File: src/rtl/sar_pkg.sv
// rtl/sar_pkg.sv - shared state encoding and widths for the SAR conversion sequencer
package sar_pkg;

  // Default conversion resolution in bits
  localparam int SAR_NBIT_DEF = 10;

  // Sample-phase and comparator-timeout counter widths (both ranges are 1..255)
  localparam int SAMPLE_CNT_W = 8;
  localparam int TMO_CNT_W    = 8;

  typedef enum logic [2:0] {
    ST_IDLE     = 3'd0,
    ST_SAMPLE   = 3'd1,
    ST_COMPARE  = 3'd2,
    ST_WAIT_RDY = 3'd3,
    ST_DECIDE   = 3'd4,
    ST_DONE     = 3'd5
  } sar_state_e;

endpackage

File: src/rtl/sar_rdy_sync.sv
// rtl/sar_rdy_sync.sv - 2-FF synchronizer with rising-edge pulse for analog ready signals
module sar_rdy_sync (
  input  logic CLK,
  input  logic RSTN,
  input  logic D,
  output logic P
);

  logic meta_q;
  logic sync_q;
  logic dly_q;

  // Two synchronizing stages, then one delay stage so a level becomes a single pulse
  always_ff @(posedge CLK or negedge RSTN) begin
    if (!RSTN) begin
      meta_q <= 1'b0;
      sync_q <= 1'b0;
      dly_q  <= 1'b0;
    end else begin
      meta_q <= D;
      sync_q <= meta_q;
      dly_q  <= sync_q;
    end
  end

  assign P = sync_q & ~dly_q;

endmodule

File: src/rtl/sar_conv_ctrl.sv
// rtl/sar_conv_ctrl.sv - SAR conversion sequencer; optional comparator timeout via SAR_COMP_TIMEOUT_EN
module sar_conv_ctrl
  import sar_pkg::*;
#(
  parameter int NBIT        = SAR_NBIT_DEF,
  parameter int SAMPLE_CYC  = 4,
  parameter int TIMEOUT_CYC = 15
) (
  input  logic            CLK,
  input  logic            RSTN,
  input  logic            START,
  input  logic            COMP_RDY,
  input  logic            COMP_OUT,
  output logic            CKS,
  output logic            CLKC,
  output logic [NBIT-1:0] DAC,
  output logic            BUSY,
  output logic [NBIT-1:0] DOUT,
  output logic            VALID,
  output logic            ERR
);

  localparam int IDX_W = (NBIT > 1) ? $clog2(NBIT) : 1;
  localparam logic [SAMPLE_CNT_W-1:0] SAMPLE_LAST = SAMPLE_CNT_W'(SAMPLE_CYC - 1);

  if (SAMPLE_CYC < 1 || SAMPLE_CYC > 255 || TIMEOUT_CYC < 1 || TIMEOUT_CYC > 255) begin : g_param_check
    $error("sar_conv_ctrl: SAMPLE_CYC and TIMEOUT_CYC must lie in 1..255");
  end

  sar_state_e state_q, state_d;
  logic [SAMPLE_CNT_W-1:0] scnt_q, scnt_d;
  logic [IDX_W-1:0]        idx_q, idx_d;
  logic [NBIT-1:0]         sar_q, sar_d;
  logic [NBIT-1:0]         dout_q, dout_d;
  logic comp_q, comp_d;
  logic cks_q, cks_d;
  logic clkc_q, clkc_d;
  logic busy_q, busy_d;
  logic valid_q, valid_d;
  logic err_q, err_d;
  logic rdy_p;
  logic start_ok;
  logic tmo_hit;

  sar_rdy_sync u_rdy_sync (
    .CLK  (CLK),
    .RSTN (RSTN),
    .D    (COMP_RDY),
    .P    (rdy_p)
  );

  // BUSY stays high through the VALID/ERR cycle, so IDLE must also see it low to accept START
  assign start_ok = START & ~busy_q;

`ifdef SAR_COMP_TIMEOUT_EN
  localparam logic [TMO_CNT_W-1:0] TMO_LAST = TMO_CNT_W'(TIMEOUT_CYC - 1);
  logic [TMO_CNT_W-1:0] tcnt_q, tcnt_d;
  assign tmo_hit = (tcnt_q == TMO_LAST);
`else
  assign tmo_hit = 1'b0;
`endif

  // State register
  always_ff @(posedge CLK or negedge RSTN) begin
    if (!RSTN) state_q <= ST_IDLE;
    else       state_q <= state_d;
  end

  // Next-state selection
  always_comb begin
    state_d = state_q;
    case (state_q)
      ST_IDLE:     if (start_ok) state_d = ST_SAMPLE;
      ST_SAMPLE:   if (scnt_q == SAMPLE_LAST) state_d = ST_COMPARE;
      ST_COMPARE:  state_d = ST_WAIT_RDY;
      ST_WAIT_RDY: begin
        if (rdy_p)        state_d = ST_DECIDE;
        else if (tmo_hit) state_d = ST_IDLE;
      end
      ST_DECIDE:   state_d = (idx_q != '0) ? ST_COMPARE : ST_DONE;
      ST_DONE:     state_d = ST_IDLE;
      default:     state_d = ST_IDLE;
    endcase
  end

  // Next values of the registered outputs and datapath; CLKC rises on entry to COMPARE
  always_comb begin
    cks_d   = cks_q;
    clkc_d  = clkc_q;
    busy_d  = busy_q;
    sar_d   = sar_q;
    dout_d  = dout_q;
    valid_d = 1'b0;
    err_d   = 1'b0;
    scnt_d  = scnt_q;
    idx_d   = idx_q;
    comp_d  = comp_q;
`ifdef SAR_COMP_TIMEOUT_EN
    tcnt_d  = tcnt_q;
`endif
    case (state_q)
      ST_IDLE: begin
        busy_d = 1'b0;
        if (start_ok) begin
          cks_d  = 1'b1;
          busy_d = 1'b1;
          sar_d  = '0;
          scnt_d = '0;
        end
      end
      ST_SAMPLE: begin
        scnt_d = scnt_q + 1'b1;
        if (scnt_q == SAMPLE_LAST) begin
          cks_d           = 1'b0;
          clkc_d          = 1'b1;
          sar_d           = '0;
          sar_d[NBIT-1]   = 1'b1;
          idx_d           = IDX_W'(NBIT - 1);
        end
      end
      ST_COMPARE: begin
        clkc_d = 1'b1;
`ifdef SAR_COMP_TIMEOUT_EN
        tcnt_d = '0;
`endif
      end
      ST_WAIT_RDY: begin
`ifdef SAR_COMP_TIMEOUT_EN
        tcnt_d = tcnt_q + 1'b1;
`endif
        if (rdy_p) begin
          comp_d = COMP_OUT;
          clkc_d = 1'b0;
        end else if (tmo_hit) begin
          clkc_d = 1'b0;
          err_d  = 1'b1;
          sar_d  = '0;
        end
      end
      ST_DECIDE: begin
        sar_d[idx_q] = comp_q;
        if (idx_q != '0) begin
          sar_d[idx_q - 1'b1] = 1'b1;
          idx_d               = idx_q - 1'b1;
          clkc_d              = 1'b1;
        end
      end
      ST_DONE: begin
        dout_d  = sar_q;
        valid_d = 1'b1;
      end
      default: ;
    endcase
  end

  // Output and datapath registers
  always_ff @(posedge CLK or negedge RSTN) begin
    if (!RSTN) begin
      cks_q   <= 1'b0;
      clkc_q  <= 1'b0;
      busy_q  <= 1'b0;
      sar_q   <= '0;
      dout_q  <= '0;
      valid_q <= 1'b0;
      err_q   <= 1'b0;
      scnt_q  <= '0;
      idx_q   <= '0;
      comp_q  <= 1'b0;
`ifdef SAR_COMP_TIMEOUT_EN
      tcnt_q  <= '0;
`endif
    end else begin
      cks_q   <= cks_d;
      clkc_q  <= clkc_d;
      busy_q  <= busy_d;
      sar_q   <= sar_d;
      dout_q  <= dout_d;
      valid_q <= valid_d;
      err_q   <= err_d;
      scnt_q  <= scnt_d;
      idx_q   <= idx_d;
      comp_q  <= comp_d;
`ifdef SAR_COMP_TIMEOUT_EN
      tcnt_q  <= tcnt_d;
`endif
    end
  end

  assign CKS   = cks_q;
  assign CLKC  = clkc_q;
  assign DAC   = sar_q;
  assign BUSY  = busy_q;
  assign DOUT  = dout_q;
  assign VALID = valid_q;
  assign ERR   = err_q;

endmodule
File: config.mk
export PLATFORM = ihp-sg13g2
export DESIGN_NAME = sar_conv_ctrl
export DESIGN_NICKNAME = d
export VERILOG_FILES = /design/src/rtl/sar_pkg.sv /design/src/rtl/sar_rdy_sync.sv /design/src/rtl/sar_conv_ctrl.sv
export SDC_FILE = /design/constraint.sdc
export NUM_CORES = 1
export LEC_CHECK = 0
export BUFFER_PORTS_ARGS = -buffer_cell sg13g2_buf_2
export CORE_MARGIN = 20
export CORE_UTILIZATION = 50
export CTS_CLUSTER_DIAMETER = 30
export DETAILED_ROUTE_END_ITERATION = 8
export GPL_TIMING_DRIVEN = 0
export PLACE_DENSITY = 0.85
export RECOVER_POWER = 25
export SLEW_MARGIN = 30
export SYNTH_ARGS = -nofsm -noshare
export SYNTH_HDL_FRONTEND = slang
export SYNTH_SLANG_ARGS = --single-unit
File: constraint.sdc
create_clock -name CLK -period 2.1 [get_ports CLK]
set_clock_uncertainty 0.2 [all_clocks]
set_input_delay 0.315 -clock CLK [delete_from_list [all_inputs] [get_ports CLK]]
set_output_delay 0.315 -clock CLK [all_outputs]
set_load 0.03 [all_outputs]
; ---- Yosys cells after proc, flatten, opt, wreduce, memory -nomap -nowiden
; Index checks and enable logic that the tools add are counted.
[op_classes]
add_sub_neg = 2
n_mul = 0
div = 0
magnitude_cmp = 4
n_eq_ne = 10
shifts = 0
muxes = 28
bitwise = 5
reduce_logical = 15
[op_table]
columns = op, count
row1 = $mux 10, 3
row2 = $pmux 10 s3, 1
row3 = $pmux 8 s2, 1
row4 = $pmux 3 s5, 1
row5 = $mux 3, 4
row6 = $reduce_and 3->1, 4
row7 = $bwmux 10, 1
row8 = $lt 4x5->1 const B, 2
row9 = $or 10x10->10, 1
row10 = $mux 1, 9
row11 = $add 8x1->8 const B, 1
row12 = $demux 1 s4, 2
row13 = $eq 8x2->1 const B, 1
row14 = $ge 4x1->1 const B, 2
row15 = $mux 4, 2
row16 = $mux 8, 1
row17 = $ne 2x2->1 const B, 4
row18 = $pmux 4 s2, 1
row19 = $reduce_bool 4->1, 2
row20 = $eq 3x2->1 const B, 2
row21 = $eq 3x3->1 const B, 2
row22 = $pmux 1 s4, 1
row23 = $reduce_and 2->1, 2
row24 = $reduce_and 4->1, 1
row25 = 9 further kinds, 13
[word_totals]
reg_bits = 43
latch_bits = 0
ram_bits = 0
rom_bits = 0
word_cells = 77
n_memories = 0

; ---- Logic depth before layout (Yosys ltp)
; Gate-level depths: netlist (run 1).
[depth]
word_depth = 8
mapped_depth = 7

; ---- Modules after synthesis
; A second synthesis (run 1) with hierarchy kept.
[unflattened]
hier_cells = 218
hier_area_um2 = 3804.6
[modules_own_cells]
columns = mod, n_inst, cells_per_inst, area_per_inst_um2, seq_area_each_um2
row1 = sar_conv_ctrl, 1, 214, 3644.9, 1959.6
row2 = sar_rdy_sync, 1, 4, 159.7, 147.0

; ---- Worst setup path after synthesis (run 1)
; No wires, ideal clock.
[synth_path]
path_kind = reg-to-reg
start = register state_q[2]
end = register sar_q[4] (netlist: DAC[4])
t_arrival_ps = 913
path_slack_ps = 867
stages_incl_launch_ff = 8
n_path_buf = 2
path_cell_list = dfrbpq_1 > buf_8 > nand2b_2 > nor4_2 > a22oi_1 > buf_4 > o21ai_1 > nand2_1
[synth_between]
elab_chain_len = 3
word_cells_on_any_way = 8
classes_between = eq/ne: 4 / mux: 1 / reduce/logical: 3
[synth_lines]
columns = element, line
row1 = start: declaration, sar_conv_ctrl.sv:30  ; sar_state_e state_q, state_d;
row2 = start signal: assignment, sar_conv_ctrl.sv:66  ; else state_q <= state_d;
row3 = "$eq 3x1->1, or another cell as far along", sar_conv_ctrl.sv:101  ; case (state_q)
row4 = $ne 2x2->1 (no source line) / $reduce_bool 3->1 (equally long branches), --
row5 = $reduce_and 3->1 (no source line), --
row6 = end signal: assignment, sar_conv_ctrl.sv:176  ; sar_q <= sar_d;
row7 = end: declaration, sar_conv_ctrl.sv:33  ; logic [NBIT-1:0] sar_q, sar_d;
; Several ways; a longest one is shown, not always the timed one.
; A chain may end at the register's enable or synchronous reset.

; ---- Final worst setup path (run 1)
[layout_path]
start = register state_q[2]
end = register sar_q[0] (netlist: DAC[0])
; Same word-level chain as after synthesis.

==> summary.md, run 1 <==
| Metric | Value |
|---|---|
| Outcome | finished, final reports clean |
| Total Neg Setup Slack | 0 ns |
| Post-CTS sizing | 0 |
| Width of the chip | 126 um |
| DR WL/cell | 23.5 um |
| Crit-path cells | buf_8 > buf_1 > nand2b_2 > nor4_2 > a22oi_1 > buf_4 > buf_1 > o21ai_1 > nand2_1 |
| Crit Path Category | flip-flop to flip-flop |
| Antenna violations before repair | 0 |
| H-tree depth | 3 |
| WP data required | 2.01 ns |
| Cell Area, Synth | 0.00372 mm^2 |
| Core Region | 0.00715 mm^2 |
| Tap cells | 0 |
| Placed Instance Area | 0.00407 mm^2 |
| Post-DP HPWL | 4820 um |
| Commonest non-fill, non-tap cell in the layout | dfrbpq_1 |
| Max Cap Viol | 0 |
| Initial Utilization | 52.0% |
| Critical Path End Type | flip-flop |
| Unique masters post-synth | 29 |
| Vias | 1671 |
| GR Util All Layers | 5.67% |
| Fmax | 593 MHz |
| Comb power frac | 26.5% |
| Non-filler cells, final | 267 |
| Worst path max stage delay | 0.23 ns |
| I/O Buffers | 28 |
| Fill count | 361 |
| Relative slew margins | 86.8% |
| Die area | 0.0159 mm^2 |
| Routed wire length | 6280 um |
| Detailed Routing Iterations Pass 1 | 6 |
| Vias in the first global route | 1664 |
| Synthesized area per cell | 17.8 um^2 |
| Total power | 2.50 mW |
| TritonCTS clock tree | built |
| Startpoint Class | flip-flop |
| Main flop type after synthesis | dfrbpq_1 |
| First-pass GRT wire length | 9960 um |
| Flops & latches, synth | 43 |
| CP Max Fanout | 8 |
| Post-layout net count | 269 |
| Clock network power share | 13.7% |
| Largest net degree at the start of global routing | 9 |
| Clock root cell | buf_4 |
| Setup ws final | 0.413 ns |
| Worst slew pin tran | 0.332 ns |
| IO Count | 30 |
| Min cycle time layout | 1.69 ns |
| Worst vdd ir | 2300 uV |
| RSZ-0062 raised after global routing | false |
| Syn_nets | 214 |
| Setup WS pre-CTS | 0.429 ns |
| Clock Latency Late Sink | 0.22 ns |
| CTS Sinks | 43 |
| CTS buffer count | 9 |
| Worst-case clock buffer depth | 2 |
| Internal power | 1.81 mW |
| CP max stage cell | nor4_2 |
| Leak | 205 nW |
| Max-fanout violation count | 0 |
| Placed cell count | 251 |
| Area share of the largest cell type after synthesis | 56.7% |
| Register clock-pin slew on the reported worst setup and hold paths | 0.05 ns |
| Net Sw Frac | 27.8% |
| Final ANT Viol Nets | 0 |
| Fin util | 59.6% |
| Die height | 126 um |
| Post-route DRC violation count | 0 |
| Fin. Hold Viols | 0 |
| DRT iter0 DRCs | 101 |
| Seq pwr share | 59.7% |
| Hold buffers post-CTS | 2 |
| Diode count | 0 |
| Ranking of synthesized cells by area | dfrbpq_1 (57%), o21ai_1 (5.4%), nand2_1 (4.7%) |
| Setup violations, final | 0 |
| CP arrival | 1.59 ns |
| YS warnings | 1 |
| Max-slew violations | 0 |
| Worst Hold Slack | 0.0232 ns |
| Post-CTS setup buffer count | 0 |
| Register area share after synthesis | 56.7% |
| Routability-driven placement congestion ratio | 0.480 |
| Share of cells above drive strength 1 | 16.5% |
| Fin area | 0.00426 mm^2 |
| GRT overflow | 0 |
| Hold Crit Class | flip-flop to flip-flop |
| Mapped Cells | 209 |
| Commonest non-fill, non-tap cells in the layout | dfrbpq_1 (43), buf_2 (29), nand2_1 (24), o21ai_1 (22), buf_1 (19) |
| P per Cell Area | 587 mW/mm^2 |
| Row count | 22 |
| Post-DR vias/cell | 6.26 |
| Final Cycle Share | 80.3% |
| Top cell by count, worst path | buf_1 |
| Area growth syn-to-layout | 14.6% |
| Yosys top cell by area | dfrbpq_1 |
| Switching power | 0.695 mW |
## power by group through the flow
| stage | clock [mW] | combinational [mW] | sequential [mW] |
|---|---|---|---|
| after floorplan | 0 | 0.388 | 1.56 |
| after global placement | 0 | 0.624 | 1.50 |
| after detailed placement | 0 | 0.660 | 1.51 |
| after CTS | 0.350 | 0.664 | 1.49 |
| after global routing | 0.377 | 0.728 | 1.51 |
| final | 0.344 | 0.664 | 1.49 |
## synthesized netlist by cell type (2+ instances only)
library cell	n
dfrbpq_1	43
buf_1	4
or2_1	3
a21oi_1	17
nor2b_1	8
a22oi_1	6
and2_1	2
nand3_1	7
a21o_1	8
o21ai_1	22
mux2_1	9
nand2_1	24
buf_2	2
nand3b_1	5
inv_1	9
nor2_1	14
nor4_2	2
nand2b_1	7
a221oi_1	2
nor3_1	6
## layout make-up
| type | instances | area, um^2 | area share [%] |
|---|---|---|---|
| Inverter | 9 | 49.0 | 1.15 |
| Buffer | 8 | 85.3 | 2.00 |
| Clock inverter | 5 | 27.2 | 0.639 |
| Multi-Input combinational cell | 148 | 1470 | 34.5 |
| Sequential cell | 43 | 2110 | 49.4 |
| Tie cell | 1 | 7.26 | 0.170 |
| Timing Repair Buffer | 44 | 386 | 9.07 |
| Clock buffer | 9 | 131 | 3.07 |
## worst max-delay path, delay by kind of cell, from the launching register on
family	cells	cell delay, ns
AOI/OAI and AO/OA	2	0.25
buffers and inverters	4	0.46
DFF	1	0.19
and+or+nand+nor	3	0.48
## kinds of logic (layout without fill, tap and decap cells)
logic type | count (synthesis) | count (layout) | synth area share (%)
multiplexers | 9 | 9 | 4.39
buffers and inverters | 17 | 75 | 3.61
AO/OA/AOI/OAI | 55 | 55 | 14.8
XOR/XNOR | 1 | 1 | 0.390
flip-flops | 43 | 43 | 56.7
other | 1 | 1 | 0.195
AND/OR/NAND/NOR | 83 | 83 | 20.0
## state kept, by name, indices dropped and copies added (netlist names), 3 cells and up
register and cells:
idx_q 4, scnt_q 8, state_q 3, DOUT 10
DAC 10
## metal layers
layer	global-route usage, %	part of all wire [%]	routed length (um)
Metal3	8.33	43	2700
Metal4	0.0901	3.2	201
Metal2	15.2	54	3380
Metal5	0	0	0
## final timing paths
| check | startpoint | endpoint | slack (ns) | depth (start not counted) |
|---|---|---|---|---|
| setup reg to reg | state_q[2]$_DFFE_PN0P_ | DAC[0]$_DFFE_PN0P_ | 0.41 | 9 |
| hold / removal | u_rdy_sync.sync_q$_DFF_PN0_ | u_rdy_sync.dly_q$_DFF_PN0_ | 0.02 | 0 |
| hold reg to reg | u_rdy_sync.sync_q$_DFF_PN0_ | u_rdy_sync.dly_q$_DFF_PN0_ | 0.02 | 0 |
| setup / recovery | state_q[2]$_DFFE_PN0P_ | DAC[0]$_DFFE_PN0P_ | 0.41 | 9 |
| min in group asynchronous | RSTN | DOUT[4]$_DFFE_PN0P_ | 0.20 | 2 |
| max in group asynchronous | RSTN | CLKC$_DFFE_PN0P_ | 1.16 | 3 |
No activity file was read; power rests on OpenSTA's default activity.
==> run 2, diff against run 1 <==
--- a/config.mk
+++ b/config.mk
@@ -11,7 +11,7 @@
 export CTS_CLUSTER_DIAMETER = 30
 export DETAILED_ROUTE_END_ITERATION = 8
 export GPL_TIMING_DRIVEN = 0
-export PLACE_DENSITY = 0.85
+export PLACE_DENSITY = 0.88
 export RECOVER_POWER = 25
 export SLEW_MARGIN = 30
 export SYNTH_ARGS = -nofsm -noshare
==> constraint.sdc (replaced) <==
create_clock -name CLK -period 1.5 [get_ports CLK]
set_clock_uncertainty 0.2 [all_clocks]
set_input_delay 0.225 -clock CLK [delete_from_list [all_inputs] [get_ports CLK]]
set_output_delay 0.225 -clock CLK [all_outputs]
set_load 0.03 [all_outputs]
==> run 2 against run 1 <==
Utilization grew 1.5 points; critical endpoint is now idx_q[0]$_DFFE_PN0P_; global-route usage is 0.27 points higher; power grew 44%.
==> summary.md, run 2 (same netlist as run 1, synthesis figures left out) <==
| Metric | Value |
|---|---|
| Max Cap Viol | 0 |
| Share of cells above drive strength 1 | 20.1% |
| Fin util | 61.1% |
| Max-slew violations | 0 |
| Worst slew pin tran | 0.296 ns |
| Clock network power share | 13.4% |
| IO Count | 30 |
| Row count | 22 |
| Tap cells | 0 |
| CP max stage cell | dfrbpq_2 |
| CTS Sinks | 43 |
| Post-route DRC violation count | 0 |
| Outcome | finished, final reports clean |
| Detailed Routing Iterations Pass 1 | 4 |
| Fmax | 693 MHz |
| Fill count | 367 |
| CP arrival | 1.35 ns |
| CTS buffer count | 9 |
| Comb power frac | 28.3% |
| Crit Path Category | flip-flop to flip-flop |
| Hold path startpoint | u_rdy_sync.sync_q$_DFF_PN0_ |
| Wire length on Metal2 | 3330 um |
| Clock root cell | buf_4 |
| Commonest non-fill, non-tap cell in the layout | dfrbpq_1 |
| Worst vdd ir | 3410 uV |
| First-pass GRT wire length | 10500 um |
| CP Max Fanout | 8 |
| Seq pwr share | 58.3% |
| DRT iter0 DRCs | 112 |
| Top Metal Used | Metal4 |
| Vias in the first global route | 1726 |
| Core Region | 0.00715 mm^2 |
| Die area | 0.0159 mm^2 |
| Crit path max-delay family | simple AND/OR/NAND/NOR gates |
| TritonCTS clock tree | built |
| Post-DR vias/cell | 6.19 |
| Number of buffers and inverters on the critical path | 3 |
| FF+latch area | 0.00211 mm^2 |
| Leak | 197 nW |
| DR WL/cell | 23.8 um |
| Clock Latency Late Sink | 0.23 ns |
| Net Sw Frac | 28.3% |
| Min cycle time layout | 1.44 ns |
| P per Cell Area | 823 mW/mm^2 |
| Total Neg Setup Slack | 0 ns |
| Post-DP HPWL | 4900 um |
| I/O Buffers | 28 |
| Antenna violations before repair | 0 |
| Width of the chip | 126 um |
| Area of the multi-input gates | 0.00150 mm^2 |
| Worst setup startpoint | state_q[2]$_DFFE_PN0P_ |
| Diode count | 0 |
| WP data required | 1.41 ns |
| Worst-case clock buffer depth | 2 |
| Metal3 wire length | 2810 um |
| Hold Crit Class | flip-flop to flip-flop |
| Max-fanout violation count | 0 |
| Fin area | 0.00437 mm^2 |
| GR Util All Layers | 5.94% |
| Startpoint Class | flip-flop |
| Setup violations, final | 0 |
| GRT overflow | 0 |
| Internal power | 2.58 mW |
| Crit-path cells | buf_8 > buf_4 > nand2b_2 > nor4_2 > buf_1 > nand2_2 > nand2_1 > mux2_1 |
| Final ANT Viol Nets | 0 |
| Vias | 1691 |
| Worst reg2reg startpoint | state_q[2]$_DFFE_PN0P_ |
| Switching power | 1.02 mW |
| Final Cycle Share | 96.2% |
| Largest net degree at the start of global routing | 9 |
| Placed Instance Area | 0.00407 mm^2 |
| Initial Utilization | 52.0% |
| Routed wire length | 6490 um |
| Die height | 126 um |
| Post-layout net count | 275 |
| Critical Path End Type | flip-flop |
| Worst path max stage delay | 0.19 ns |
| Routability-driven placement congestion ratio | 0.478 |
| H-tree depth | 3 |
| Fin. Hold Viols | 0 |
| Register clock-pin slew on the reported worst setup and hold paths | 0.05 ns |
| Area growth syn-to-layout | 17.5% |
| Relative slew margins | 88.2% |
| Metal4 wire len | 351 um |
| Commonest non-fill, non-tap cells in the layout | dfrbpq_1 (42), buf_2 (31), nand2_1 (22), o21ai_1 (22), buf_1 (20) |
-- run 2: cell types whose count changed in the layout (fill, tap and decap cells not counted), sizes merged --
cell         previous run  this run
buf                    59        64
dlygate4sd3             2         3
-- run 2: what timing repair did --
action / 4_1_cts / 5_1_grt
hold buffers: 3 / 0
setup buffers: 4 / 2
pin swaps: 1 / 3
endpoints found under the hold margin: 3 / 0
gates resized for setup: 4 / 9
setup endpoints to repair: 20 / 19
-- run 2: power groups by stage --
stage / clock, mW / combinational [mW] / sequential [mW]
after global placement: 0 / 0.873 / 2.10
after global routing: 0.538 / 1.11 / 2.13
final: 0.481 / 1.02 / 2.10
after CTS: 0.497 / 0.962 / 2.09
after floorplan: 0 / 0.543 / 2.19
after detailed placement: 0 / 0.931 / 2.11
-- run 2: area by class of cell --
cell class,instances,share of cell area (%)
tie cells,1,0.166
multi-input cells,148,34.2
inverters,9,1.12
clock inverters,5,0.623
clock buffers,9,2.99
plain buffers,7,1.79
flip-flops and latches,43,48.3
repair buffers,51,10.8
-- run 2: through the flow --
stage / hold WS [ns] / cells / setup WS, ns / power, mW
4_1_cts: 0.0231 / 271 / 0.00889 / 3.55
5_1_grt: 0.0373 / 273 / -0.00738 / 3.77
3_5_place_dp: -0.0158 / 251 / -0.165 / 3.04
3_3_place_gp: -0.0152 / 237 / 0.125 / 2.97
2_1_floorplan: -0.0164 / 209 / 0.267 / 2.73
6_report: 0.0211 / 273 / 0.0574 / 3.59
-- run 2: per-layer routing --
metal	vias to the layer above	track usage [%]
Metal5	-	0
Metal4	0	0
Metal3	50	9.07
Metal2	755	15.5
Metal1	886	-
-- run 2: final timing paths --
| path | end | slack, ns | cells after the start |
|---|---|---|---|
| worst min-delay path | u_rdy_sync.dly_q$_DFF_PN0_ | 0.02 | 0 |
| min in group asynchronous | state_q[0]$_DFFE_PN0P_ | 0.26 | 3 |
| worst max register to register | idx_q[0]$_DFFE_PN0P_ | 0.06 | 8 |
| max in group asynchronous | u_rdy_sync.meta_q$_DFF_PN0_ | 0.45 | 4 |
| worst max-delay path | idx_q[0]$_DFFE_PN0P_ | 0.06 | 8 |
| worst min register to register | u_rdy_sync.dly_q$_DFF_PN0_ | 0.02 | 0 |
